<file path="src/rtl/alu_uart_if.sv">
// UART-byte sequencer for a combinational ALU: gathers A, B and opcode bytes, then streams the result back LSB first.
// Optional frame idle timeout is compiled in with `define ALU_IF_TIMEOUT_EN.
module alu_uart_if #(
    parameter int NB_DATA = 8,
    parameter int NB_REG  = 32,
    parameter int NB_OP   = 6,
    parameter int TIMEOUT = 100000
) (
    input  logic               i_clk,
    input  logic               i_rst,
    input  logic [NB_DATA-1:0] i_rx_data,
    input  logic               i_rx_done,
    output logic [NB_DATA-1:0] o_tx_data,
    output logic               o_tx_start,
    input  logic               i_tx_done,
    output logic [NB_REG-1:0]  o_alu_a,
    output logic [NB_REG-1:0]  o_alu_b,
    output logic [NB_OP-1:0]   o_alu_op,
    input  logic [NB_REG-1:0]  i_alu_result,
    output logic               o_busy,
    output logic               o_timeout
);

    localparam int NBYTES = NB_REG / NB_DATA;
    localparam int CNT_W  = (NBYTES > 1) ? $clog2(NBYTES) : 1;
    localparam logic [CNT_W-1:0] CNT_LAST = CNT_W'(NBYTES - 1);

    localparam logic [2:0] ST_RX_A  = 3'd0;
    localparam logic [2:0] ST_RX_B  = 3'd1;
    localparam logic [2:0] ST_RX_OP = 3'd2;
    localparam logic [2:0] ST_EXEC  = 3'd3;
    localparam logic [2:0] ST_TX    = 3'd4;

    if (((NB_REG % NB_DATA) != 0) || (NB_OP > NB_DATA) || (TIMEOUT < 1)) begin : g_param_check
        $error("alu_uart_if: illegal parameter combination");
    end

    logic [2:0]         state_q, state_d;
    logic [CNT_W-1:0]   cnt_q, cnt_d, cnt_next;
    logic [NB_REG-1:0]  alu_a_q, alu_a_d;
    logic [NB_REG-1:0]  alu_b_q, alu_b_d;
    logic [NB_OP-1:0]   alu_op_q, alu_op_d;
    logic [NB_REG-1:0]  result_q, result_d;
    logic [NB_DATA-1:0] tx_data_q, tx_data_d;
    logic               tx_start_q, tx_start_d;
    logic               busy_q, busy_d;

`ifdef ALU_IF_TIMEOUT_EN
    localparam int IDLE_W = (TIMEOUT > 1) ? $clog2(TIMEOUT) : 1;
    localparam logic [IDLE_W-1:0] IDLE_LAST = IDLE_W'(TIMEOUT - 1);

    logic [IDLE_W-1:0] idle_q, idle_d;
    logic              timeout_q, timeout_d;
    logic              frame_active;
`endif

    always_comb begin
        state_d    = state_q;
        cnt_d      = cnt_q;
        alu_a_d    = alu_a_q;
        alu_b_d    = alu_b_q;
        alu_op_d   = alu_op_q;
        result_d   = result_q;
        tx_data_d  = tx_data_q;
        tx_start_d = 1'b0;
        cnt_next   = cnt_q + CNT_W'(1);

        case (state_q)
            ST_RX_A: begin
                if (i_rx_done) begin
                    for (int k = 0; k < NBYTES; k++) begin
                        if (cnt_q == CNT_W'(k)) begin
                            alu_a_d[k*NB_DATA +: NB_DATA] = i_rx_data;
                        end
                    end
                    if (cnt_q == CNT_LAST) begin
                        cnt_d   = '0;
                        state_d = ST_RX_B;
                    end else begin
                        cnt_d = cnt_next;
                    end
                end
            end
            ST_RX_B: begin
                if (i_rx_done) begin
                    for (int k = 0; k < NBYTES; k++) begin
                        if (cnt_q == CNT_W'(k)) begin
                            alu_b_d[k*NB_DATA +: NB_DATA] = i_rx_data;
                        end
                    end
                    if (cnt_q == CNT_LAST) begin
                        cnt_d   = '0;
                        state_d = ST_RX_OP;
                    end else begin
                        cnt_d = cnt_next;
                    end
                end
            end
            ST_RX_OP: begin
                if (i_rx_done) begin
                    alu_op_d = i_rx_data[NB_OP-1:0];
                    state_d  = ST_EXEC;
                end
            end
            ST_EXEC: begin
                result_d   = i_alu_result;
                tx_data_d  = i_alu_result[NB_DATA-1:0];
                tx_start_d = 1'b1;
                cnt_d      = '0;
                state_d    = ST_TX;
            end
            ST_TX: begin
                // Received bytes are deliberately ignored here; only tx_done advances the stream.
                if (i_tx_done) begin
                    if (cnt_q == CNT_LAST) begin
                        cnt_d   = '0;
                        state_d = ST_RX_A;
                    end else begin
                        cnt_d      = cnt_next;
                        tx_start_d = 1'b1;
                        for (int k = 0; k < NBYTES; k++) begin
                            if (cnt_next == CNT_W'(k)) begin
                                tx_data_d = result_q[k*NB_DATA +: NB_DATA];
                            end
                        end
                    end
                end
            end
            default: begin
                cnt_d   = '0;
                state_d = ST_RX_A;
            end
        endcase

`ifdef ALU_IF_TIMEOUT_EN
        // A frame is in progress once any byte of it has landed; an accepted byte wins over expiry.
        frame_active = (state_q == ST_RX_B) || (state_q == ST_RX_OP) ||
                       ((state_q == ST_RX_A) && (cnt_q != '0));
        idle_d    = idle_q;
        timeout_d = 1'b0;
        if (!frame_active || i_rx_done) begin
            idle_d = '0;
        end else if (idle_q == IDLE_LAST) begin
            idle_d    = '0;
            cnt_d     = '0;
            state_d   = ST_RX_A;
            timeout_d = 1'b1;
        end else begin
            idle_d = idle_q + IDLE_W'(1);
        end
`endif

        busy_d = (state_d == ST_EXEC) || (state_d == ST_TX);
    end

    always_ff @(posedge i_clk or posedge i_rst) begin
        if (i_rst) begin
            state_q    <= ST_RX_A;
            cnt_q      <= '0;
            alu_a_q    <= '0;
            alu_b_q    <= '0;
            alu_op_q   <= '0;
            result_q   <= '0;
            tx_data_q  <= '0;
            tx_start_q <= 1'b0;
            busy_q     <= 1'b0;
        end else begin
            state_q    <= state_d;
            cnt_q      <= cnt_d;
            alu_a_q    <= alu_a_d;
            alu_b_q    <= alu_b_d;
            alu_op_q   <= alu_op_d;
            result_q   <= result_d;
            tx_data_q  <= tx_data_d;
            tx_start_q <= tx_start_d;
            busy_q     <= busy_d;
        end
    end

`ifdef ALU_IF_TIMEOUT_EN
    always_ff @(posedge i_clk or posedge i_rst) begin
        if (i_rst) begin
            idle_q    <= '0;
            timeout_q <= 1'b0;
        end else begin
            idle_q    <= idle_d;
            timeout_q <= timeout_d;
        end
    end

    assign o_timeout = timeout_q;
`else
    assign o_timeout = 1'b0;
`endif

    assign o_alu_a    = alu_a_q;
    assign o_alu_b    = alu_b_q;
    assign o_alu_op   = alu_op_q;
    assign o_tx_data  = tx_data_q;
    assign o_tx_start = tx_start_q;
    assign o_busy     = busy_q;

endmodule

</file>
<file path="config.mk">
export PLATFORM = ihp-sg13g2
export DESIGN_NAME = alu_uart_if
export DESIGN_NICKNAME = d
export VERILOG_FILES = /design/src/rtl/alu_uart_if.sv
export SDC_FILE = /design/constraint.sdc
export NUM_CORES = 1
export LEC_CHECK = 0
export ABC_AREA = 1
export BUFFER_PORTS_ARGS = -buffer_cell sg13g2_buf_4
export CAP_MARGIN = 20
export CORE_MARGIN = 20
export CORE_UTILIZATION = 35
export DETAILED_ROUTE_END_ITERATION = 7
export GPL_TIMING_DRIVEN = 0
export HOLD_SLACK_MARGIN = 0.06
export MAX_ROUTING_LAYER = Metal4
export PLACE_DENSITY = 0.56
export SYNTH_ARGS = -nofsm -noshare
export SYNTH_HDL_FRONTEND = slang
export SYNTH_SLANG_ARGS = --single-unit
</file>
<file path="constraint.sdc">
create_clock -name i_clk -period 7 [get_ports i_clk]
set_input_delay 0 -clock i_clk [delete_from_list [all_inputs] [get_ports i_clk]]
set_output_delay 0 -clock i_clk [all_outputs]
set_load 0.005 [all_outputs]
</file>
==> run summary <==
Floorplan
• 125 — # IOs
• 201 µm — die span in y
• 41 — num rows
• 0.364 — initial standard-cell utilization of the core
• 201 µm — die width
• 40,400 µm² — Die Area
• 0 — tap cells
• 24,900 µm² — placeable core region

Layout
• 0 — Antenna Diode Count
• 48.8% — Layout Area Growth over Synthesis
• 0.266 — share of layout cells above drive strength 1
• 788 — number of nets at the end of the flow

Place
• 123 — Port Buffers
• 0.697 — routability congestion estimate
• 17,300 µm — detailed-placement wirelength estimate

Yosys
• 117 — flip-flop and latch count after synthesis
• 21 — distinct cell type count after synthesis
• 0.632 — share of the synthesized area in the top cell type
• dfrbpq_1 — dominant cell type by area after synthesis
• dfrbpq_1 — top flip-flop cell by instance count after synthesis
• 1 — Synth warnings
• 9070 µm² — cell area after technology mapping
• 478 — cell count after synthesis
• 19.0 µm² — mean cell area of the mapped netlist
• nand2_1 — count leader, synth
• dfrbpq_1 (63%), nand2_1 (10%), o21ai_1 (8.0%), mux2_1 (6.4%), nor2_1 (2.5%) — cell types with the largest area share after synthesis
• 0.632 — share of synthesized area occupied by flip-flops and latches
• nand2_1 (130), dfrbpq_1 (117), o21ai_1 (80), mux2_1 (32), nor2_1 (31) — commonest cells in the netlist
• 522 — Mapped Nets

Clock tree
• 0.36 ns — later-pin clock latency in the skew report
• 0.02 ns — clock-pin slew reported for the worst setup and hold paths after clock tree synthesis
• built — CTS tree
• buf_8 — root buffer cell
• 49 — number of buffers inserted during clock tree synthesis
• 0 — Setup Buffers After CTS
• 3 — Longest Clk Path Bufs
• 45 — number of hold buffers added after CTS
• 0 — count of cells resized by post-cts repair
• 117 — number of clock sinks seen by CTS
• 5 — H-tree depth

Timing
• 0.218 ns — Post-Route Hold Slack
• 0 — Final Hold Viols
• 1 — number of max-fanout violations in the final report
• 1.53 ns — time the worst path needs with I/O delays and setup
• 0 — setup violators final
• 0 ns — Setup Total Neg Slack
• 0.218 — ratio of final minimum period to clock period
• 0.397 ns — Slew @ Worst Pin
• false — setup repair after global routing missed its margin
• 0.00437 ns — largest clock skew in the final design
• 0.654 GHz — Max Fclk
• 0 — final max-slew violation count
• 0.842 — max-slew headroom at the worst pin

Routing
• 135 — DRC violation total after the first TritonRoute iteration
• 6 — DRT Pass-1 Iters
• 0 — DRT antenna net count
• 23,000 µm — drt total wl
• 4,224 — total via count after detailed routing
• 30.5 µm — detail-routed net length per standard cell
• 0 — Post-route DRC
• 5.61 — via-per-instance ratio

Power and ir drop
• 0.848 µW — leakage power total
• 0.226 — switching share of power
• 708 µW — total net switching power
• 232 nW/µm² — cell area power density
• 2420 µW — Internal Power
• 0.304 — clock network fraction of design power
• 0.231 — combinational fraction of design power
• 0.465 — Reg power frac
• 4.11 mV — maximum ir drop on the vdd rail

Setup path
• register — startpoint type of the worst setup path
• o_tx_data[3] — endpoint of the most critical register-to-register path
• 8 — highest net fanout along the worst path
• 10 — number of cells on the worst reg-to-reg path
• state_q[2] — critical register-to-register path startpoint
• register — sort of element at the end of the critical path
• state_q[2] — worst setup path startpoint
• o_tx_data[3] — endpoint of the worst setup timing path
• 7.24 ns — required time at the worst-slack endpoint
• register to register — critical path start-end classification
• 5.47 ns — setup slack of the worst register-to-register path
• 1.77 ns — arrival time at the worst endpoint

Global routing
• 0 — antenna violations before repair
• 0.107 — GRT Util Overall
• 34,500 µm — global-route wire length before repair
• 0 — overflow left after global routing
• 4,672 — via count of the first global-routing pass
• 17 — largest net degree at the start of global routing

Min path
• primary input to register — worst min-delay path category
• i_alu_result[25] — launch point of the worst hold path

Flow run
• 0 — number of maximum-capacitance violations

Outcome
• max-fanout violations — violated checks
• complete, but fails checks — run status

logic make-up (layout without fill, tap and decap cells):
kind of cell           Yosys count  after routing  share of synthesized area
and+or+nand+nor                208            208                      0.183
muxes                           32             32                     0.0640
AOI/OAI and AO/OA               82             82                     0.0820
DFF                            117            117                      0.632
other                            1              1                   0.000800
buffers and inverters           38            313                     0.0384
flip-flops by register name (all words and copies together), names as in the netlist:
name,flops
o_alu_a,32
o_alu_b,32
result_q,32
o_tx_data,8
o_alu_op,6
state_q,3
cnt_q,2
o_busy,1
o_tx_start,1
layer usage:
layer	vias up	global-route usage	wire length, µm
Metal2	1964	0.189	12200
Metal5	-	-	0
Metal4	0	0	201
Metal3	42	0.127	10600
Metal1	2218	-	-
cells in the final DEF (no fill, tap or decap), drive strengths merged:
master	n
tielo	1
a21oi	2
nand2	140
o21ai	80
inv	27
nand3	12
nor3	7
nand3b	8
nor2b	8
dfrbpq	117
mux2	32
dlygate4sd3	45
nand2b	2
buf	241
nor2	31
through the flow:
step | total power [µW] | util | instance area [µm²] | cells | setup slack, ns
floorplan | 1770 | - | 9070 | 478 | 4.79
global placement | 2140 | 0.436 | 10900 | 601 | 3.96
detailed placement | 2170 | 0.449 | 11200 | 648 | 5.45
CTS | 3150 | 0.541 | 13500 | 753 | 5.44
global route | 3270 | 0.541 | 13500 | 753 | 5.29
finish | 3130 | 0.541 | 13500 | 753 | 5.47
final cells by class:
cell class / count / area [µm²]
clock inverters: 11 / 59.9
multi-input cells: 322 / 2980
plain buffers: 22 / 254
repair buffers: 215 / 2860
tie cells: 1 / 7.26
inverters: 16 / 94.3
clock buffers: 49 / 1500
flip-flops and latches: 117 / 5730
fillers: 1310 / 11400
critical path: stages (launching register included):
cell and delay [ns]:
dfrbpq_1 0.26, inv_4 0.05, nor3_2 0.15, buf_1 0.25
nand2_2 0.10, buf_1 0.17, nand2_2 0.06, buf_1 0.15
nand2_1 0.07, nor2_1 0.09, nor2b_1 0.05
power by group through the flow:
stage          clock (µW)  combinational, µW  sequential (µW)
2_1_floorplan           0                338             1430
3_3_place_gp            0                679             1460
3_5_place_dp            0                711             1460
4_1_cts               957                734             1460
5_1_grt               995                801             1480
6_report              951                723             1450
worst min path at each step:
stage	slack, ns	endpoint	cells after the start
after floorplan	0.13	result_q[28]	1
after global placement	0.20	result_q[8]	2
after detailed placement	0.20	result_q[12]	2
after CTS	0.19	result_q[31]	3
after global routing	0.19	result_q[27]	3
final	0.22	result_q[25]	3
(Power assumes the default switching activity.)
